Note: the PDK is modified. The flow below ran on IHP SG13G2 with a modified .lib file, in which the cells' delays, pin capacitances and power were randomly rescaled. The results are therefore not those of the original IHP SG13G2. The other PDK files (.lef, .gds, wire RC) are unchanged.

$ cat config.mk
export PLATFORM = ihp-sg13g2
export DESIGN_NAME = iq_mixer_integrator
export DESIGN_NICKNAME = d
export VERILOG_FILES = /design/src/rtl/iq_mixer_integrator.sv
export SDC_FILE = /design/constraint.sdc
export NUM_CORES = 1
export LEC_CHECK = 0
export BUFFER_PORTS_ARGS = -buffer_cell sg13g2_buf_2
export CAP_MARGIN = 20
export CORE_MARGIN = 30
export CORE_UTILIZATION = 50
export DETAILED_ROUTE_END_ITERATION = 10
export LIB_FILES = /design/modified/sg13g2_stdcell_typ_1p20V_25C.lib
export MAX_ROUTING_LAYER = Metal4
export PLACE_DENSITY = 0.7
export SLEW_MARGIN = 20
export SYNTH_ARGS = -nofsm -noshare
export SYNTH_HDL_FRONTEND = slang
export SYNTH_SLANG_ARGS = --single-unit
$ cat constraint.sdc
create_clock -name clk -period 1.72 [get_ports clk]
set_input_delay 0.258 -clock clk [delete_from_list [all_inputs] [get_ports clk]]
set_output_delay 0.258 -clock clk [all_outputs]
set_load 0.005 [all_outputs]
$ cat src/rtl/iq_mixer_integrator.sv
// Mixes a signed sample stream with ternary cos/sin references and integrates-and-dumps
// each DUMP_LEN-sample window into one I/Q pair. Define IQ_MIX_SAT_EN for saturating adds.
module iq_mixer_integrator #(
  parameter int DATA_W   = 8,
  parameter int ACC_W    = 16,
  parameter int DUMP_LEN = 8
) (
  input  logic                     clk,
  input  logic                     resetn,
  input  logic signed [DATA_W-1:0] sample_in,
  input  logic                     sample_vld,
  output logic                     sample_rdy,
  input  logic [1:0]               cos_in,
  input  logic [1:0]               sin_in,
  output logic signed [ACC_W-1:0]  i_out,
  output logic signed [ACC_W-1:0]  q_out,
  output logic                     iq_vld,
  input  logic                     iq_rdy
);

  localparam int CNT_W = (DUMP_LEN > 2) ? $clog2(DUMP_LEN) : 1;
  localparam logic [CNT_W-1:0] LAST_CNT = CNT_W'(DUMP_LEN - 1);

`ifdef IQ_MIX_SAT_EN
  localparam logic signed [ACC_W-1:0] ACC_MAX = {1'b0, {(ACC_W-1){1'b1}}};
  localparam logic signed [ACC_W-1:0] ACC_MIN = {1'b1, {(ACC_W-1){1'b0}}};
`endif

  logic [CNT_W-1:0]        cnt_q, cnt_d;
  logic signed [ACC_W-1:0] i_acc_q, i_acc_d;
  logic signed [ACC_W-1:0] q_acc_q, q_acc_d;
  logic signed [ACC_W-1:0] i_out_q, i_out_d;
  logic signed [ACC_W-1:0] q_out_q, q_out_d;
  logic                    iq_vld_q, iq_vld_d;

  logic                    last_win;
  logic                    accept;
  logic signed [ACC_W-1:0] p_i;
  logic signed [ACC_W-1:0] p_q;
  logic signed [ACC_W-1:0] sum_i;
  logic signed [ACC_W-1:0] sum_q;

  // Code 01 is +1, 11 is -1; 00 and the illegal 10 both contribute nothing.
  function automatic logic signed [ACC_W-1:0] mix(
    input logic signed [DATA_W-1:0] s,
    input logic [1:0]               code
  );
    logic signed [ACC_W-1:0] ext;
    ext = {{(ACC_W-DATA_W){s[DATA_W-1]}}, s};
    case (code)
      2'b01:   mix = ext;
      2'b11:   mix = -ext;
      default: mix = '0;
    endcase
  endfunction

  // Overflow is only possible when both operands share a sign the result lost.
  function automatic logic signed [ACC_W-1:0] acc_add(
    input logic signed [ACC_W-1:0] a,
    input logic signed [ACC_W-1:0] b
  );
    logic signed [ACC_W-1:0] s;
    s = a + b;
`ifdef IQ_MIX_SAT_EN
    if ((a[ACC_W-1] == b[ACC_W-1]) && (s[ACC_W-1] != a[ACC_W-1])) begin
      s = a[ACC_W-1] ? ACC_MIN : ACC_MAX;
    end
`endif
    acc_add = s;
  endfunction

  assign last_win   = (cnt_q == LAST_CNT);
  assign sample_rdy = !(last_win && iq_vld_q && !iq_rdy);
  assign accept     = sample_vld && sample_rdy;

  assign p_i   = mix(sample_in, cos_in);
  assign p_q   = mix(sample_in, sin_in);
  assign sum_i = acc_add(i_acc_q, p_i);
  assign sum_q = acc_add(q_acc_q, p_q);

  // A dump in the same cycle as an output handshake reloads the output and keeps iq_vld high.
  always_comb begin
    cnt_d    = cnt_q;
    i_acc_d  = i_acc_q;
    q_acc_d  = q_acc_q;
    i_out_d  = i_out_q;
    q_out_d  = q_out_q;
    iq_vld_d = iq_vld_q;

    if (iq_vld_q && iq_rdy) begin
      iq_vld_d = 1'b0;
    end

    if (accept) begin
      if (!last_win) begin
        i_acc_d = sum_i;
        q_acc_d = sum_q;
        cnt_d   = cnt_q + CNT_W'(1);
      end else begin
        i_out_d  = sum_i;
        q_out_d  = sum_q;
        iq_vld_d = 1'b1;
        i_acc_d  = '0;
        q_acc_d  = '0;
        cnt_d    = '0;
      end
    end
  end

  always_ff @(posedge clk) begin
    if (!resetn) begin
      cnt_q    <= '0;
      i_acc_q  <= '0;
      q_acc_q  <= '0;
      i_out_q  <= '0;
      q_out_q  <= '0;
      iq_vld_q <= 1'b0;
    end else begin
      cnt_q    <= cnt_d;
      i_acc_q  <= i_acc_d;
      q_acc_q  <= q_acc_d;
      i_out_q  <= i_out_d;
      q_out_q  <= q_out_d;
      iq_vld_q <= iq_vld_d;
    end
  end

  assign i_out  = i_out_q;
  assign q_out  = q_out_q;
  assign iq_vld = iq_vld_q;

endmodule
$ cat ihp-sg13g2_excerpts/config.mk
# Excerpt of ihp-sg13g2/config.mk
# A value set with ?= is a default, which the design's own settings replace.
export DONT_USE_CELLS += \
sg13g2_lgcp_1 \
sg13g2_sighold \
sg13g2_slgcp_1 \
sg13g2_dfrbp_2
export CORE_MARGIN ?= 17.5
export PLACE_DENSITY ?= 0.65
export MIN_ROUTING_LAYER    ?= Metal2
export MAX_ROUTING_LAYER    ?= Metal5
$ cat ihp-sg13g2_excerpts/tech.lef
# Excerpt of ihp-sg13g2/lef/sg13g2_tech.lef
LAYER Metal1
  TYPE ROUTING ;
  DIRECTION HORIZONTAL ;
  PITCH 0.42 ;
  WIDTH 0.16 ;
END Metal1
LAYER Metal2
  TYPE ROUTING ;
  DIRECTION VERTICAL ;
  PITCH 0.48 ;
  WIDTH 0.20 ;
END Metal2
LAYER Metal3
  TYPE ROUTING ;
  DIRECTION HORIZONTAL ;
  PITCH 0.42 ;
  WIDTH 0.20 ;
END Metal3
LAYER Metal4
  TYPE ROUTING ;
  DIRECTION VERTICAL ;
  PITCH 0.48 ;
  WIDTH 0.20 ;
END Metal4
LAYER Metal5
  TYPE ROUTING ;
  DIRECTION HORIZONTAL ;
  PITCH 0.42 ;
  WIDTH 0.20 ;
END Metal5
# Excerpt of ihp-sg13g2/lef/sg13g2_stdcell.lef
SITE CoreSite
  CLASS CORE ;
  SIZE 0.48 BY 3.78 ;
END CoreSite
$ cat ihp-sg13g2_excerpts/setRC.tcl
# Excerpt of ihp-sg13g2/setRC.tcl
# Resistance in kohm and capacitance in pF, per um of wire. Final timing uses extracted values instead.
set_layer_rc -layer Metal2 -resistance 2.53519E-03 -capacitance 1.69121E-04
set_layer_rc -layer Metal3 -resistance 1.54329E-03 -capacitance 1.82832E-04
set_layer_rc -layer Metal4 -resistance 6.31424E-04 -capacitance 1.66454E-04
set_layer_rc -layer Metal5 -resistance 6.84051E-04 -capacitance 8.57431E-05
set_wire_rc -signal -resistance 2.07259E-03 -capacitance 1.73072E-04
set_wire_rc -clock -resistance 2.48603E-03 -capacitance 1.44812E-04
$ cat ihp-sg13g2_excerpts/modified/cells.lib
/* Modified .lib (not the original IHP SG13G2 values) */
/* An excerpt, not the whole library; the values are the modified ones that the flow read. It holds,
   for a selection of cell families, the type with the most instances after synthesis of the first
   run. It also covers part of the worst setup path after layout of the first run. Delay tables are
   given for some arcs of that path, cut to the rows and columns near its slews and loads. Of an
   arc's conditions, only those that set its delay on the path are kept. Further tables are
   examples, with their first few index points only. Everything else is left out. */
/* /design/modified/sg13g2_stdcell_typ_1p20V_25C.lib (modified) */
library (sg13g2_stdcell_typ_1p20V_25C) {
  delay_model : table_lookup;
  capacitive_load_unit (1,pf);
  leakage_power_unit : "1pW";
  time_unit : "1ns";
  voltage_unit : "1V";
  input_threshold_pct_fall : 50;
  input_threshold_pct_rise : 50;
  nom_voltage : 1.2;
  output_threshold_pct_fall : 50;
  output_threshold_pct_rise : 50;
  slew_lower_threshold_pct_fall : 20;
  slew_lower_threshold_pct_rise : 20;
  slew_upper_threshold_pct_fall : 80;
  slew_upper_threshold_pct_rise : 80;
  power_lut_template (POWER_7x7ds1) {
    variable_1 : input_transition_time;
    variable_2 : total_output_net_capacitance;
  }
  lu_table_template (TIMING_DELAY_7x7ds1) {
    variable_1 : input_net_transition;
    variable_2 : total_output_net_capacitance;
  }
  power_lut_template (passive_POWER_7x1ds1) {
    variable_1 : input_transition_time;
  }
  cell (sg13g2_a21oi_1) {
    area : 9.072;
    cell_leakage_power : 68.6862;
    pin (Y) {
      direction : "output";
      function : "!((A1*A2)+B1)";
    }
    pin (A1) {
      direction : "input";
      capacitance : 0.00382768;
    }
    pin (A2) {
      direction : "input";
      capacitance : 0.00387285;
    }
    pin (B1) {
      direction : "input";
      capacitance : 0.00365543;
    }
  }
  cell (sg13g2_a221oi_1) {
    area : 14.5152;
    pin (Y) {
      direction : "output";
      function : "!((A1*A2)+(B1*B2)+C1)";
      timing () {
        related_pin : "B1";
        timing_sense : negative_unate;
        timing_type : combinational;
        when : "(A1 * !A2 * B2 * !C1)";
        cell_fall (TIMING_DELAY_7x7ds1) {
          index_1 ("0.0966, 0.174");
          index_2 ("0.001, 0.0234, 0.039");
          values ( \
            "0.0486582, 0.115206, 0.156079", \
            "0.0613052, 0.138739, 0.181726" \
          );
        }
      }
    }
    pin (A1) {
      direction : "input";
      capacitance : 0.00376752;
    }
    pin (A2) {
      direction : "input";
      capacitance : 0.00381314;
    }
    pin (B1) {
      direction : "input";
      capacitance : 0.00371415;
    }
    pin (B2) {
      direction : "input";
      capacitance : 0.00383615;
    }
    pin (C1) {
      direction : "input";
      capacitance : 0.00362699;
    }
  }
  cell (sg13g2_and2_1) {
    area : 9.072;
    cell_leakage_power : 82.566;
    pin (X) {
      direction : "output";
      function : "(A*B)";
    }
    pin (A) {
      direction : "input";
      capacitance : 0.00312735;
    }
    pin (B) {
      direction : "input";
      capacitance : 0.00311943;
    }
  }
  cell (sg13g2_and4_1) {
    area : 14.5152;
    pin (X) {
      direction : "output";
      function : "(A*B*C*D)";
      timing () {
        related_pin : "C";
        timing_sense : positive_unate;
        timing_type : combinational;
        cell_fall (TIMING_DELAY_7x7ds1) {
          index_1 ("0.0186, 0.0966");
          index_2 ("0.039, 0.0648");
          values ( \
            "0.118431, 0.159253", \
            "0.14657, 0.18746" \
          );
        }
      }
    }
    pin (A) {
      direction : "input";
      capacitance : 0.00291482;
    }
    pin (B) {
      direction : "input";
      capacitance : 0.00306982;
    }
    pin (C) {
      direction : "input";
      capacitance : 0.00306416;
    }
    pin (D) {
      direction : "input";
      capacitance : 0.00307395;
    }
  }
  cell (sg13g2_buf_1) {
    area : 7.2576;
    cell_leakage_power : 55.1585;
    pin (X) {
      direction : "output";
      function : "A";
      timing () {
        related_pin : "A";
        timing_sense : positive_unate;
        timing_type : combinational;
        cell_fall (TIMING_DELAY_7x7ds1) {
          index_1 ("0.0966, 0.174");
          index_2 ("0.001, 0.0234");
          values ( \
            "0.0461599, 0.0767534", \
            "0.0569273, 0.0882706" \
          );
        }
      }
    }
    pin (A) {
      direction : "input";
      capacitance : 0.00224076;
    }
  }
  cell (sg13g2_dfrbpq_1) {
    area : 48.9888;
    cell_leakage_power : 214.417;
    pin (Q) {
      direction : "output";
      function : "IQ";
      timing () {
        related_pin : "CLK";
        timing_sense : non_unate;
        timing_type : rising_edge;
        cell_rise (TIMING_DELAY_7x7ds1) {
          index_1 ("0.0186, 0.0966, 0.174");
          index_2 ("0.001, 0.0234");
          values ( \
            "0.078156, 0.110778", \
            "0.0969415, 0.129851", \
            "0.109776, 0.142625" \
          );
        }
      }
    }
    pin (CLK) {
      direction : "input";
      capacitance : 0.00304665;
      internal_power () {
        rise_power (passive_POWER_7x1ds1) {
          index_1 ("0.0186, 0.0966");
          values ( \
            "0.0199947, 0.0192955" \
          );
        }
      }
    }
    pin (D) {
      direction : "input";
      capacitance : 0.00156158;
    }
    pin (RESET_B) {
      direction : "input";
      capacitance : 0.00559533;
    }
    ff (IQ,IQN) {
      clear : "RESET_B'";
      clocked_on : "CLK";
      next_state : "D";
    }
  }
  cell (sg13g2_inv_1) {
    area : 5.4432;
    cell_leakage_power : 28.9815;
    pin (Y) {
      direction : "output";
      function : "!(A)";
      timing () {
        related_pin : "A";
        timing_sense : negative_unate;
        timing_type : combinational;
        cell_rise (TIMING_DELAY_7x7ds1) {
          index_1 ("0.0186, 0.0966, 0.174");
          index_2 ("0.001, 0.0234");
          values ( \
            "0.0119275, 0.0492402", \
            "0.0231034, 0.0738798", \
            "0.0286864, 0.0933974" \
          );
        }
      }
    }
    pin (A) {
      direction : "input";
      capacitance : 0.0030395;
    }
  }
  cell (sg13g2_mux2_1) {
    area : 18.144;
    cell_leakage_power : 169.974;
    pin (X) {
      direction : "output";
      function : "(!S*A0)+(S*A1)";
      timing () {
        related_pin : "A0";
        timing_sense : positive_unate;
        timing_type : combinational;
        cell_rise (TIMING_DELAY_7x7ds1) {
          index_1 ("0.0186, 0.0966");
          index_2 ("0.001, 0.0234");
          values ( \
            "0.0482127, 0.0913093", \
            "0.0698852, 0.113185" \
          );
        }
      }
    }
    pin (A0) {
      direction : "input";
      capacitance : 0.00342008;
    }
    pin (A1) {
      direction : "input";
      capacitance : 0.00354807;
    }
    pin (S) {
      direction : "input";
      capacitance : 0.00621188;
    }
  }
  cell (sg13g2_nand2_1) {
    area : 7.2576;
    cell_leakage_power : 55.247;
    pin (Y) {
      direction : "output";
      function : "!(A*B)";
    }
    pin (A) {
      direction : "input";
      capacitance : 0.00369399;
    }
    pin (B) {
      direction : "input";
      capacitance : 0.00381199;
    }
  }
  cell (sg13g2_nand4_1) {
    area : 10.8864;
    pin (Y) {
      direction : "output";
      function : "!(A*B*C*D)";
      timing () {
        related_pin : "C";
        timing_sense : negative_unate;
        timing_type : combinational;
        cell_fall (TIMING_DELAY_7x7ds1) {
          index_1 ("0.0186, 0.0966, 0.174");
          index_2 ("0.001, 0.0234");
          values ( \
            "0.0506814, 0.164553", \
            "0.0670976, 0.183745", \
            "0.0785683, 0.200429" \
          );
        }
      }
    }
    pin (A) {
      direction : "input";
      capacitance : 0.00367492;
    }
    pin (B) {
      direction : "input";
      capacitance : 0.00385324;
    }
    pin (C) {
      direction : "input";
      capacitance : 0.00387721;
    }
    pin (D) {
      direction : "input";
      capacitance : 0.00383916;
    }
  }
  cell (sg13g2_nor2_1) {
    area : 7.2576;
    cell_leakage_power : 39.8033;
    pin (Y) {
      direction : "output";
      function : "!(A+B)";
      internal_power () {
        related_pin : "B";
        rise_power (POWER_7x7ds1) {
          index_1 ("0.0186, 0.0966, 0.174");
          index_2 ("0.001, 0.0234, 0.039");
          values ( \
            "0.00240467, 0.00285444, 0.00285714", \
            "0.00231487, 0.00258177, 0.00262", \
            "0.00248076, 0.00255796, 0.00257845" \
          );
        }
      }
    }
    pin (A) {
      direction : "input";
      capacitance : 0.00380085;
    }
    pin (B) {
      direction : "input";
      capacitance : 0.00364882;
    }
  }
  cell (sg13g2_nor2_2) {
    area : 10.8864;
    pin (Y) {
      direction : "output";
      function : "!(A+B)";
      timing () {
        related_pin : "B";
        timing_sense : negative_unate;
        timing_type : combinational;
        cell_rise (TIMING_DELAY_7x7ds1) {
          index_1 ("0.0186, 0.0966");
          index_2 ("0.0234, 0.039, 0.0648");
          values ( \
            "0.0734947, 0.107281, 0.162623", \
            "0.0985991, 0.133144, 0.188874" \
          );
        }
      }
    }
    pin (A) {
      direction : "input";
      capacitance : 0.00725415;
    }
    pin (B) {
      direction : "input";
      capacitance : 0.0070054;
    }
  }
  cell (sg13g2_o21ai_1) {
    area : 9.072;
    cell_leakage_power : 49.3896;
    pin (Y) {
      direction : "output";
      function : "!((A1+A2)*B1)";
      timing () {
        related_pin : "A1";
        timing_sense : negative_unate;
        timing_type : combinational;
        cell_rise (TIMING_DELAY_7x7ds1) {
          index_1 ("0.0186, 0.0966");
          index_2 ("0.001, 0.0234, 0.039");
          values ( \
            "0.0501311, 0.16772, 0.248238", \
            "0.0715112, 0.192024, 0.272754" \
          );
        }
      }
    }
    pin (A1) {
      direction : "input";
      capacitance : 0.00360756;
    }
    pin (A2) {
      direction : "input";
      capacitance : 0.00357444;
    }
    pin (B1) {
      direction : "input";
      capacitance : 0.0034343;
    }
  }
  cell (sg13g2_or4_1) {
    area : 14.5152;
    cell_leakage_power : 55.849;
    pin (X) {
      direction : "output";
      function : "(A+B+C+D)";
      timing () {
        related_pin : "A";
        timing_sense : positive_unate;
        timing_type : combinational;
        cell_rise (TIMING_DELAY_7x7ds1) {
          index_1 ("0.0186, 0.0966");
          index_2 ("0.001, 0.0234");
          values ( \
            "0.0330995, 0.0672236", \
            "0.0542087, 0.0882578" \
          );
        }
      }
    }
    pin (A) {
      direction : "input";
      capacitance : 0.00339008;
    }
    pin (B) {
      direction : "input";
      capacitance : 0.00327127;
    }
    pin (C) {
      direction : "input";
      capacitance : 0.00322835;
    }
    pin (D) {
      direction : "input";
      capacitance : 0.0031208;
    }
  }
  cell (sg13g2_tiehi) {
    area : 7.2576;
    cell_leakage_power : 24.9684;
    pin (L_HI) {
      direction : "output";
      function : "1";
    }
  }
  cell (sg13g2_xnor2_1) {
    area : 14.5152;
    cell_leakage_power : 109.07;
    pin (Y) {
      direction : "output";
      function : "!(A^B)";
      timing () {
        related_pin : "B";
        timing_sense : non_unate;
        timing_type : combinational;
        cell_rise (TIMING_DELAY_7x7ds1) {
          index_1 ("0.0186, 0.0966");
          index_2 ("0.0234, 0.039");
          values ( \
            "0.104522, 0.156735", \
            "0.125409, 0.177791" \
          );
        }
      }
      internal_power () {
        related_pin : "B";
        rise_power (POWER_7x7ds1) {
          index_1 ("0.0186, 0.0966");
          index_2 ("0.001, 0.0234, 0.039");
          values ( \
            "0.0120911, 0.0120408, 0.0117665", \
            "0.0115786, 0.0118182, 0.01176" \
          );
        }
      }
    }
    pin (A) {
      direction : "input";
      capacitance : 0.00758942;
    }
    pin (B) {
      direction : "input";
      capacitance : 0.00686922;
    }
  }
}
# results with the modified .lib
## After elaboration in Yosys (flattened, before gate mapping)

Index checks and enable logic that the tools add are counted.

- Reduce and logical (&&, ||, !) cells: 7
- Mux-type cells: 8
- Equal/unequal tests: 5
- Add/sub/neg operators: 4

Operators with widths:

| cell | number |
|---|---|
| one-hot mux 16 bit (2 select lines) | 2 |
| adder 16 bit | 2 |
| 2-to-1 mux 16 bit | 2 |
| negation 8 -> 16 bit | 1 |
| == test 2 x 1 -> 1 bit (second input constant) | 2 |
| == test 2 bit (second input constant) | 2 |
| logical AND 1 bit | 4 |
| adder 3 x 1 -> 3 bit (second input constant) | 1 |
| == test 3 bit (second input constant) | 1 |
| 2-to-1 mux 1 bit | 3 |
| 2-to-1 mux 3 bit | 1 |
| zero test 1 bit | 2 |
| AND reduction 2 bit | 1 |

- Word-level logic and storage cells: 30
- Bits in registers: 68
- Input port bits: 16
- Output and inout bits: 34

## Longest topological paths before layout

Gate-level depths: netlist of the first run.

- Depth after elaboration: 6
- Gate-level depth with buffers: 14
- Mapped depth without buffers: 10

## Least setup slack after synthesis of the first run

Ideal clock, no wire load.

- Kind: input-to-reg
- Start: input sample_in[1]
- End: register i_acc_q[15]
- Slack: 415 ps
- Path buffers: 4
- Data arrival time: 1247 ps
- Cell stages on the path: 13
- Required time: 1663 ps
- Cells stage by stage: buf_16 > buf_16 > nor2_2 > nand4_1 > nand3_1 > a21o_1 > buf_2 > and4_1 > buf_1 > nand4_1 > o21ai_1 > and2_1 > mux2_1

- Longest elaborated chain between the ends: 4

RTL lines:

| item | line | RTL |
|---|---|---|
| start: declaration | 10 | `input logic signed [DATA_W-1:0] sample_in,` |
| negation 8 -> 16 bit | 52 | `2'b11: mix = -ext;` |
| one-hot mux 16 bit (2 select lines) * | 50 | `case (code)` |
| adder 16 bit * | 63 | `s = a + b;` |
| 2-to-1 mux 16 bit * | 95 | `if (!last_win) begin` |
| end signal: assignment | 120 | `i_acc_q <= i_acc_d;` |
| end: declaration | 30 | `logic signed [ACC_W-1:0] i_acc_q, i_acc_d;` |

Every way passes the cells marked *; elsewhere a longest branch is shown, timed or not.
A chain may end at the register's enable or synchronous reset.

## Worst setup path in the final report of the first run

- Start: input sample_in[0]
- End: register i_out_q[14] (netlist: i_out[14])

- Longest elaborated chain between the ends: 3

RTL lines:

| item | line | RTL |
|---|---|---|
| negation 8 -> 16 bit | 52 |  |
| one-hot mux 16 bit (2 select lines) * | 50 |  |
| adder 16 bit * | 63 |  |
| end signal: assignment | 122 | `i_out_q <= i_out_d;` |
| end: declaration | 32 | `logic signed [ACC_W-1:0] i_out_q, i_out_d;` |

Marks and branches as above.

## The excerpt's cells in the synthesized netlist of the first run

Instances and area:

| library cell | number | area (um^2) |
|---|---|---|
| nor2_1 | 69 | 500.8 |
| dfrbpq_1 | 68 | 3331.2 |
| nand2_1 | 58 | 420.9 |
| buf_1 | 56 | 406.4 |
| o21ai_1 | 45 | 408.2 |
| a21oi_1 | 41 | 372.0 |
| xnor2_1 | 32 | 464.5 |
| inv_1 | 30 | 163.3 |
| nand4_1 | 29 | 315.7 |
| and2_1 | 20 | 181.4 |
| mux2_1 | 14 | 254.0 |
| or4_1 | 13 | 188.7 |
| a221oi_1 | 11 | 159.7 |
| and4_1 | 5 | 72.6 |
| nor2_2 | 2 | 21.8 |
| tiehi | 1 | 7.3 |
| types not in the excerpt (23) | 180 | 2018.8 |
| total | 674 | 9287.3 |

## Worst setup path after layout of the first run, arc by arc

Loads are pin plus wire capacitance. Wire resistance can move a delay away from a plain table lookup.

- Kind: input-to-reg
- Input arrival: 0.2580 ns

Arcs:

| library cell | arc | edge in and out | input wire delay (ns) | input transition (ns) | fanout | load (pF) | arc delay (ns) |
|---|---|---|---|---|---|---|---|
| buf_2 | A to X | fall to fall | 0.0001 | 0.0001 | 8 | 0.0378 | 0.0546 |
| buf_2 | A to X | fall to fall | 0.0004 | 0.0376 | 8 | 0.0461 | 0.0704 |
| nor2_2 | B to Y | fall to rise | 0.0002 | 0.0442 | 8 | 0.0475 | 0.1332 |
| a21oi_1 | A1 to Y | rise to fall | 0.0013 | 0.1539 | 1 | 0.0077 | 0.0745 |
| xnor2_1 | B to Y | fall to rise | 0.0001 | 0.0522 | 6 | 0.0296 | 0.1338 |
| a221oi_1 | B1 to Y | rise to fall | 0.0006 | 0.1534 | 1 | 0.0063 | 0.0754 |
| a22oi_1 | B1 to Y | fall to rise | 0.0001 | 0.0597 | 5 | 0.0238 | 0.1325 |
| nand4_1 | C to Y | rise to fall | 0.0002 | 0.1439 | 1 | 0.0052 | 0.0966 |
| and4_1 | C to X | fall to fall | 0.0000 | 0.0665 | 8 | 0.0444 | 0.1438 |
| buf_1 | A to X | fall to fall | 0.0009 | 0.1025 | 2 | 0.0084 | 0.0570 |
| o21ai_1 | A1 to Y | fall to rise | 0.0001 | 0.0200 | 4 | 0.0206 | 0.1533 |
| nand4_1 | D to Y | rise to fall | 0.0003 | 0.1732 | 1 | 0.0046 | 0.1000 |
| nand3_1 | A to Y | fall to rise | 0.0000 | 0.0599 | 1 | 0.0026 | 0.0278 |

- Data arrival time: 1.5153 ns
- Required time: 1.8276 ns
- Slack: 0.3124 ns

# results with the modified .lib
==> results.ini, run 1 <==
[timing]
relSlewSlack_pct = 86.4
setup_viol = 0
tightestPinTransition_ns = 0.341
report.final.slew_viol_count = 0
period_needed_ns = 1.41
finalHoldViolations = 0
timing.fmax_mhz = 710
final.setup.tns_ns = 0
drv_fanout = 1
period_share_pct = 81.8
rsz0062_at_grt = no
clock_skew_ns = 0.00284

[yosys]
yosysMostFrequentCell = nor2_1
ys_types = 39
synth_ff_type = dfrbpq_1
synth.largest_area_cell = dfrbpq_1
synth_seq_cells = 68
ys_warn_count = 1
yosysTopAreaCellShare_pct = 35.9
avgSynthCellArea_um2 = 13.8
seq_area_frac_synth_pct = 35.9
yosys-top-cells-area = dfrbpq_1, nor2_1, nand3_1, xnor2_1, nand2_1
syn_inst = 674
synth_area_um2 = 9290
synth_commonest_cells = nor2_1, dfrbpq_1, nand2_1

[cts]
cts_buffers = 17
clockBufferDepth = 2
cts.htree.levels = 4
cts_setup_buffers = 0
path_clk_slew_ns = 0.02
root_buffer = buf_4
cts_tree = built
ctsResizeCount = 0
hold_buffers = 0
clock-sinks = 68
clk_latency_ns = 0.17

[floorplan]
nWellTaps = 0
die-area_um2 = 38500
die_w_um = 196
start_util_pct = 51.7
io_pins = 50
std_cell_rows = 35
die_h_um = 196
core_um2 = 18000

[drt]
wl_metal4_um = 526
wirelength_um = 18700
via_per_inst = 6.11
dr.max_layer_used = Metal4
dr.pass1.iters = 4
drc = 0
wl_metal2_um = 10500
num_vias = 4879
initialDrtViolationCount = 238
wl_per_cell_um = 23.5
ant_nets = 0
wl_metal3_um = 7740

[setup_path]
reg2regPathDepth = 11
cp_max_fo = 8
cp_data_arrival_time_ns = 1.52
r2r_start = i_acc_q[0]$_SDFFE_PN0P_
worstSetupPathType = input port to flip-flop
cp-startpoint = sample_in[0]
worst_setup_path_start_kind = input port
worstPathRequired_ns = 1.83
cp-end-kind = flip-flop

[power]
power.density_nw_per_um2 = 637
cellLeakagePower_nw = 233
power_mw = 6.62
ir_drop_uv = 9260

[final_layout]
stdcell_area_um2 = 10400
layout.nets = 805
multi_input_area_um2 = 5130
num_antenna_cells = 0
seq_area_um2 = 3330
layout-drive-gt1-share_pct = 10.0
fillCellCount = 1021
synthToLayoutAreaGrowth_pct = 11.8

[run]
maxCapViolCount = 0

[status]
violations = max-fanout violations
run_status = complete, but fails checks

[global_routing]
grt_pass1_vias = 4860
antenna_found_initial = 0
grtUsageTotal_pct = 9.03
grt_max_degree = 17
grt_pass1_wl_um = 30100
overflow = 0

[worst_hold_path]
whs_path_depth = 2
hold_start = i_out[13]$_SDFFE_PN0P_
hp-class = flip-flop to flip-flop

[placement]
dpl.hpwl_um = 14300
place.gp.congestion = 0.606
portBuffers = 49
dpl_cell_area_um2 = 9920

[logic make-up (layout without fill, tap and decap cells)]
logic type | count (synthesis) | after routing | synth area share, %
AND/OR/NAND/NOR | 327 | 327 | 32.6
AO/OA/AOI/OAI | 126 | 126 | 13.8
buffers and inverters | 99 | 157 | 8.81
flip-flops | 68 | 68 | 35.9
XOR/XNOR | 39 | 39 | 6.10
multiplexers | 14 | 14 | 2.74
other | 1 | 68 | 0.0781
[worst max-delay path, stage by stage]
cell      delay, ns
buf_2          0.05
buf_2          0.07
nor2_2         0.13
a21oi_1        0.07
xnor2_1        0.13
a221oi_1       0.08
a22oi_1        0.13
nand4_1        0.10
and4_1         0.14
buf_1          0.06
o21ai_1        0.15
nand4_1        0.10
nand3_1        0.03
[where the power goes]
part	internal (mW)	total, mW	switching, mW
sequential	4.10	4.19	0.0845
clock	1.21	1.71	0.501
combinational	0.329	0.721	0.391
total	5.64	6.62	0.977
[registers in the layout, summed over array words and instances, names as in the netlist]
name,flops
cnt_q,3
i_acc_q,16
i_out,16
iq_vld,1
q_acc_q,16
q_out,16
[final timing paths]
kind | slack [ns] | endpoint
setup reg to reg | 0.46 | i_out[14]$_SDFFE_PN0P_
hold reg to reg | 0.15 | i_out[13]$_SDFFE_PN0P_
setup / recovery | 0.31 | i_out[14]$_SDFFE_PN0P_
hold / removal | 0.15 | i_out[13]$_SDFFE_PN0P_
[metrics by stage]
step | hold slack [ns] | instances | setup WS [ns] | utilization (%)
final | 0.152 | 799 | 0.312 | 57.8
after global routing | 0.164 | 799 | 0.201 | 57.8
after CTS | 0.153 | 799 | 0.343 | 57.8
after detailed placement | 0.149 | 770 | 0.169 | 55.2
after global placement | 0.148 | 770 | 0.213 | 55.2
after floorplan | 0.146 | 741 | 0.415 | -
[cells in the final DEF (no fill, tap or decap), drive strengths merged]
master / netlist / routed
and3: 7 / 7
a21oi: 42 / 42
or3: 14 / 14
a221oi: 11 / 11
mux2: 14 / 14
a22oi: 16 / 16
inv: 31 / 43
nand3: 54 / 54
and4: 5 / 5
nand3b: 3 / 3
o21ai: 45 / 45
or4: 15 / 15
nand2b: 7 / 7
nand2: 58 / 58
buf: 68 / 114
nor3: 23 / 23
nor2b: 6 / 6
a21o: 12 / 12
or2: 10 / 10
nand4: 29 / 29
and2: 20 / 20
nor2: 71 / 71
tiehi: 1 / 68
dfrbpq: 68 / 68
xnor2: 32 / 32
nor4: 5 / 5
xor2: 7 / 7
[metal layers]
metal / vias up / global-route usage [%]
Metal1: 2558 / -
Metal2: 2201 / 17.1
Metal3: 120 / 9.80
Metal4: 0 / 0
Metal5: - / -
[area by class of cell]
type | count | share of cell area, %
multi-input combinational | 506 | 49.4
sequential | 68 | 32.1
timing repair buffer | 97 | 7.69
tie | 68 | 4.75
clock buffer | 17 | 3.77
inverter | 31 | 1.64
clock inverter | 12 | 0.629
No activity file was read; power rests on OpenSTA's default activity.
==> run 2, diff against run 1 <==
==> constraint.sdc (replaced) <==
create_clock -name clk -period 1.3 [get_ports clk]
set_input_delay 0.195 -clock clk [delete_from_list [all_inputs] [get_ports clk]]
set_output_delay 0.195 -clock clk [all_outputs]
set_load 0.005 [all_outputs]
# results with the modified .lib
==> run 2 against run 1 <==
The run still ends with max-fanout violations unresolved. Utilization up 1.7 points. Cell count up 4.9%. Via count up 3.5%. Combinational power up 40%. Register-to-register slack worse by 0.33 ns. Worst setup slack worse by 0.18 ns. Critical path depth down 1. Hold slack worse by 0.00074 ns. Sequential cell count unchanged. Largest cell class unchanged. Largest power group unchanged.
==> results.ini, run 2 (synthesis gave the netlist of run 1 again) <==
[placement]
place.gp.congestion = 0.607  ; +0.15%
dpl.hpwl_um = 15000  ; +5.3%
portBuffers = 49  ; unchanged

[floorplan]
nWellTaps = 0  ; unchanged
io_pins = 50  ; unchanged
die-area_um2 = 38500  ; unchanged
core_um2 = 18000  ; unchanged
start_util_pct = 51.7  ; unchanged
die_h_um = 196  ; unchanged
die_w_um = 196  ; unchanged
std_cell_rows = 35  ; unchanged

[timing]
timing.fmax_mhz = 853
relSlewSlack_pct = 90.9  ; +4.5 points
report.final.slew_viol_count = 0  ; unchanged
period_needed_ns = 1.17
finalHoldViolations = 0  ; unchanged
period_share_pct = 90.2
rsz0062_at_grt = no
drv_fanout = 1  ; unchanged
final.setup.tns_ns = 0  ; unchanged
clock_skew_ns = 0.00656  ; +0.00371 ns
holdWs_ns = 0.151  ; -0.000744 ns
setup_viol = 0  ; unchanged
tightestPinTransition_ns = 0.227  ; -0.114 ns

[cts]
ctsResizeCount = 0  ; unchanged
cts.htree.levels = 4  ; unchanged
clock-sinks = 68  ; unchanged
cts_buffers = 17  ; unchanged
root_buffer = buf_4
clockBufferDepth = 2  ; unchanged
clk_latency_ns = 0.17  ; about the same
path_clk_slew_ns = 0.02  ; about the same
hold_buffers = 0  ; unchanged
cts_tree = built
cts_setup_buffers = 0  ; unchanged

[drt]
dr.max_layer_used = Metal4
wl_per_cell_um = 22.8  ; -2.9%
wl_metal4_um = 1000  ; +90%
wl_metal3_um = 7840  ; +1.2%
via_per_inst = 6.03  ; -1.3%
wl_metal2_um = 10300  ; -2.1%
drc = 0  ; unchanged
dr.pass1.iters = 5  ; +1
num_vias = 5050  ; +3.5%
initialDrtViolationCount = 320  ; +34%
ant_nets = 0  ; unchanged
wirelength_um = 19100  ; +1.9%

[setup_path]
r2r_setup_slack_ns = 0.13  ; -0.33 ns
r2r-end = i_acc_q[7]$_SDFFE_PN0P_
worst_setup_path_start_kind = flip-flop
crit_path_cell_trace = o21ai_1 -> a221oi_1 -> buf_1 -> nor3_1 -> or4_1 -> a22oi_1 -> buf_1 -> nand3_1 -> nand3_1 -> xnor2_1 -> and3_1 -> a21o_1
critical-path-top-delay-family = simple AND/OR/NAND/NOR gates
r2r_start = i_acc_q[0]$_SDFFE_PN0P_
worstPathRequired_ns = 1.41  ; -0.42 ns
worstSetupPathType = flip-flop to flip-flop
cp_max_fo = 7  ; -1
cp.buffers_inverters = 2  ; -1
cp_data_arrival_time_ns = 1.28  ; -0.24 ns
cp-end-kind = flip-flop
reg2regPathDepth = 12  ; +1
cp_slowest_stage_delay_ns = 0.17  ; +0.02 ns
slowest_stage = nand3_1

[global_routing]
antenna_found_initial = 0  ; unchanged
overflow = 0  ; unchanged
grt_max_degree = 17  ; unchanged
grt_pass1_wl_um = 31100  ; +3.3%
grt_pass1_vias = 5025  ; +3.4%
grtUsageTotal_pct = 9.33  ; +0.30 points

[worst_hold_path]
hp-class = flip-flop to flip-flop
worstHoldEndpoint = i_out[15]$_SDFFE_PN0P_
hold_start = i_out[15]$_SDFFE_PN0P_
whs_path_depth = 2  ; unchanged

[power]
p_seq_share_pct = 62.9  ; -0.4 points
clkPwrFrac_pct = 25.7  ; about the same
switchingPower_mw = 1.30  ; +33%
power.density_nw_per_um2 = 823  ; +29%
p_sw_share_pct = 14.8  ; about the same
internal_power_mw = 7.50  ; +33%
ir_drop_uv = 12500  ; +35%
power_mw = 8.80  ; +33%
combPwrFrac_pct = 11.4  ; +0.5 points
cellLeakagePower_nw = 224  ; -3.9%

[status]
run_status = complete, but fails checks
violations = max-fanout violations

[final_layout]
fillCellCount = 1008  ; -1.3%
synthToLayoutAreaGrowth_pct = 15.1
final_common_cell = buf_1
layout-drive-gt1-share_pct = 10.1  ; +0.13 points
final_cell_mix = buf_1, nor2_1, dfrbpq_1, tiehi, nand2_1
layout.nets = 844  ; +4.8%
num_antenna_cells = 0  ; unchanged

[run]
maxCapViolCount = 0  ; unchanged

## run 2: through the flow
| step | worst slack (ns) | instances | util (%) | cell area (um^2) |
|---|---|---|---|---|
| after floorplan | 0.0583 | 741 | - | 9770 |
| after global placement | 0.00258 | 809 | 56.9 | 10200 |
| after detailed placement | -0.0291 | 809 | 56.9 | 10200 |
| after CTS | 0.141 | 838 | 59.5 | 10700 |
| after global routing | 0.0214 | 838 | 59.5 | 10700 |
| final | 0.128 | 838 | 59.5 | 10700 |
## run 2: layout make-up
cell class | instances | area [um^2] | area share, %
multi-input combinational | 506 | 5130 | 48.0
sequential | 68 | 3330 | 31.2
timing repair buffer | 136 | 1110 | 10.4
clock buffer | 17 | 392 | 3.67
inverter | 31 | 171 | 1.60
tie | 68 | 494 | 4.62
clock inverter | 12 | 65.3 | 0.611
## run 2: worst max-delay path by stage
| stage | start | to | slack (ns) | cells after the start |
|---|---|---|---|---|
| floorplan | sample_in[1] | i_acc_q[15]$_SDFFE_PN0P_ | 0.06 | 13 |
| global placement | sample_in[2] | q_acc_q[9]$_SDFFE_PN0P_ | 0.003 | 12 |
| detailed placement | sample_in[2] | q_acc_q[9]$_SDFFE_PN0P_ | -0.03 | 12 |
| CTS | sample_in[2] | q_acc_q[9]$_SDFFE_PN0P_ | 0.14 | 12 |
| global route | i_acc_q[0]$_SDFFE_PN0P_ | i_acc_q[7]$_SDFFE_PN0P_ | 0.02 | 12 |
| finish | i_acc_q[0]$_SDFFE_PN0P_ | i_acc_q[7]$_SDFFE_PN0P_ | 0.13 | 12 |
## run 2: power by group through the flow
stage / Sequential [mW] / Combinational [mW] / Clock, mW
6_report: 5.54 / 1.01 / 2.26
2_1_floorplan: 5.49 / 0.902 / 0
3_3_place_gp: 5.55 / 0.966 / 0
4_1_cts: 5.53 / 0.999 / 2.31
5_1_grt: 5.55 / 1.10 / 2.40
3_5_place_dp: 5.56 / 0.994 / 0
## run 2: routing by layer
metal / global-route usage (%) / vias up
Metal5: - / -
Metal4: 0.204 / 0
Metal3: 9.84 / 159
Metal2: 17.8 / 2237
Metal1: - / 2654
## run 2: worst min-delay path, delay by kind of cell (launching register included)
family | cells | cell delay, ns
flops | 1 | 0.09
simple gates | 2 | 0.05
==> run 3, diff against run 2 <==
--- a/config.mk
+++ b/config.mk
@@ -7,12 +7,14 @@
 export LEC_CHECK = 0
 export BUFFER_PORTS_ARGS = -buffer_cell sg13g2_buf_2
 export CAP_MARGIN = 20
+export CELL_PAD_IN_SITES_DETAIL_PLACEMENT = 2
+export CELL_PAD_IN_SITES_GLOBAL_PLACEMENT = 2
 export CORE_MARGIN = 30
-export CORE_UTILIZATION = 50
+export CORE_UTILIZATION = 39
 export DETAILED_ROUTE_END_ITERATION = 10
 export LIB_FILES = /design/modified/sg13g2_stdcell_typ_1p20V_25C.lib
 export MAX_ROUTING_LAYER = Metal4
-export PLACE_DENSITY = 0.7
+export PLACE_DENSITY_LB_ADDON = 0.1
 export SLEW_MARGIN = 20
 export SYNTH_ARGS = -nofsm -noshare
 export SYNTH_HDL_FRONTEND = slang
# results with the modified .lib
==> run 3 against run 2 <==
The run still ends with max-fanout violations unresolved. Sequential power hardly changed. Combinational power is 8% higher. Power is 20% higher. Hold slack worse by 0.00081 ns. Cell area is 5.2% higher. Sequential share of layout area is 1.6 points lower. Routed wire length is 26% higher. Critical path depth is 3 higher. Largest power group unchanged.
==> results.ini, run 3 (synthesis gave the netlist of run 1 again) <==
[status]
run_status = complete, but fails checks
violations = max-fanout violations

[setup_path]
cp_data_arrival_time_ns = 1.31  ; +0.03 ns
slowest_stage = a221oi_1
cp_slowest_stage_delay_ns = 0.11  ; -0.06 ns
cp_max_fo = 6  ; -1
worstSetupPathType = input port to flip-flop
r2r_setup_slack_ns = 0.14  ; about the same
cp-end-kind = flip-flop
crit_path_cell_trace = buf_2 -> nor3_2 -> buf_1 -> a21oi_2 -> xnor2_1 -> buf_1 -> a22oi_1 -> buf_1 -> nand3_1 -> a221oi_1 -> a21o_1 -> a22oi_1 -> buf_1 -> nor3_1 -> a21o_1
worst_setup_path_start_kind = input port
worstPathRequired_ns = 1.39  ; -0.02 ns
path_common_cell = buf_1

[final_layout]
seq_area_um2 = 3330  ; unchanged
final_cell_mix = buf_1, nor2_1, dfrbpq_1, tiehi, nand2_1
num_antenna_cells = 0  ; unchanged
layout-drive-gt1-share_pct = 10.5  ; +0.35 points
layout.nets = 864  ; +2.4%
final_common_cell = buf_1
fillCellCount = 1610  ; +60%
final-instance-count-excl-fill = 858  ; +2.4%
multi_input_area_um2 = 5140  ; +0.21%
synthToLayoutAreaGrowth_pct = 21.1

[global_routing]
antenna_found_initial = 0  ; unchanged
grt_max_degree = 17  ; unchanged
overflow = 0  ; unchanged
grtUsageTotal_pct = 9.76  ; +0.43 points
grt_pass1_wl_um = 37900  ; +22%
grt_pass1_vias = 5608  ; +12%

[floorplan]
io_pins = 50  ; unchanged
die-area_um2 = 45900  ; +19%
core_um2 = 23300  ; +30%
start_util_pct = 39.9  ; -12 points
die_h_um = 214  ; +9.2%
die_w_um = 214  ; +9.2%
std_cell_rows = 40  ; +14%
nWellTaps = 0  ; unchanged

[placement]
portBuffers = 49  ; unchanged
place.gp.congestion = 0.587  ; -3.1%
dp_cells = 821  ; +1.5%
dpl.hpwl_um = 18800  ; +25%
place_ws_ns = -0.0426  ; -0.0135 ns

[timing]
drv_fanout = 1  ; unchanged
clock_skew_ns = 0.0241  ; +0.0176 ns
tightestPinTransition_ns = 0.226  ; -0.000776 ns
finalHoldViolations = 0  ; unchanged
period_share_pct = 94.1  ; +3.9 points
final.setup.tns_ns = 0  ; unchanged
holdWs_ns = 0.150  ; -0.000811 ns
report.final.slew_viol_count = 0  ; unchanged
period_needed_ns = 1.22  ; +0.0509 ns
timing.fmax_mhz = 818  ; -4.2%
relSlewSlack_pct = 91.0  ; about the same
setup_slack_ns = 0.0770  ; -0.0509 ns
setup_viol = 0  ; unchanged

[power]
p_sw_share_pct = 14.4  ; -0.40 points
power.density_nw_per_um2 = 941  ; +14%
clkPwrFrac_pct = 37.4  ; +12 points
p_seq_share_pct = 52.4  ; -10 points
cellLeakagePower_nw = 347  ; +55%
ir_drop_uv = 14800  ; +18%
switchingPower_mw = 1.52  ; +17%
power_mw = 10.6  ; +20%
combPwrFrac_pct = 10.2  ; -1.2 points
internal_power_mw = 9.07  ; +21%

[drt]
num_vias = 5175  ; +2.5%
initialDrtViolationCount = 242  ; -24%
ant_nets = 0  ; unchanged
dr.pass1.iters = 4  ; -1
via_per_inst = 6.03  ; about the same
wl_per_cell_um = 28.0  ; +23%
drc = 0  ; unchanged
wirelength_um = 24000  ; +26%

[worst_hold_path]
hp-class = flip-flop to flip-flop

[cts]
path_clk_slew_ns = 0.01  ; about the same
clockBufferDepth = 2  ; unchanged
clock-sinks = 68  ; unchanged
clk_latency_ns = 0.16  ; about the same
cts.htree.levels = 4  ; unchanged
root_buffer = buf_8
cts_buffers = 17  ; unchanged
cts_tree = built

[run]
maxCapViolCount = 0  ; unchanged

[run 3: cell types whose count changed in the layout (fill, tap and decap cells not counted), sizes merged]
cell / previous run / this run
buf: 153 / 173
[run 3: timing repair]
item	CTS	global route
endpoints found under the setup margin	0	10
gates resized for setup	0	1
setup buffers	0	8
hold buffers	0	0
[run 3: worst paths after layout]
check,startpoint,cells after the start,to
max,sample_in[2],15,q_acc_q[9]$_SDFFE_PN0P_
min,i_out[6]$_SDFFE_PN0P_,2,i_out[6]$_SDFFE_PN0P_
max reg2reg,i_acc_q[0]$_SDFFE_PN0P_,13,i_acc_q[13]$_SDFFE_PN0P_
min reg2reg,i_out[6]$_SDFFE_PN0P_,2,i_out[6]$_SDFFE_PN0P_
[run 3: layout make-up]
type	count	area share [%]
clock buffer	17	6.66
clock inverter	12	0.581
inverter	31	1.52
multi-input combinational	506	45.7
sequential	68	29.6
tie	68	4.39
timing repair buffer	156	11.5
[run 3: metal layers]
metal | routed length [um] | vias to the layer above | GRT usage (%)
Metal1 | - | 2691 | -
Metal2 | 13900 | 2410 | 18.6
Metal3 | 9650 | 74 | 10.3
Metal4 | 426 | 0 | 0.201
Metal5 | 0 | - | -
[run 3: critical path: cells and delay by family]
family                    cells  cell delay [ns]
AOI/OAI and AO/OA             6             0.47
buffers and inverters         5             0.30
and+or+nand+nor               3             0.24
xor gates and xnor gates      1             0.10
[run 3: power by group through the flow]
stage / sequential (mW) / combinational, mW / clock [mW]
2_1_floorplan: 5.49 / 0.902 / 0
3_3_place_gp: 5.56 / 1.01 / 0
3_5_place_dp: 5.57 / 1.05 / 0
4_1_cts: 5.54 / 1.06 / 4.01
5_1_grt: 5.56 / 1.19 / 4.10
6_report: 5.55 / 1.09 / 3.96
[run 3: per-stage QoR]
stage,area (um^2),util (%)
after floorplan,9770,-
after global placement,10400,44.5
after global routing,11300,48.3
after detailed placement,10400,44.5
final,11300,48.3
after CTS,11200,48.0
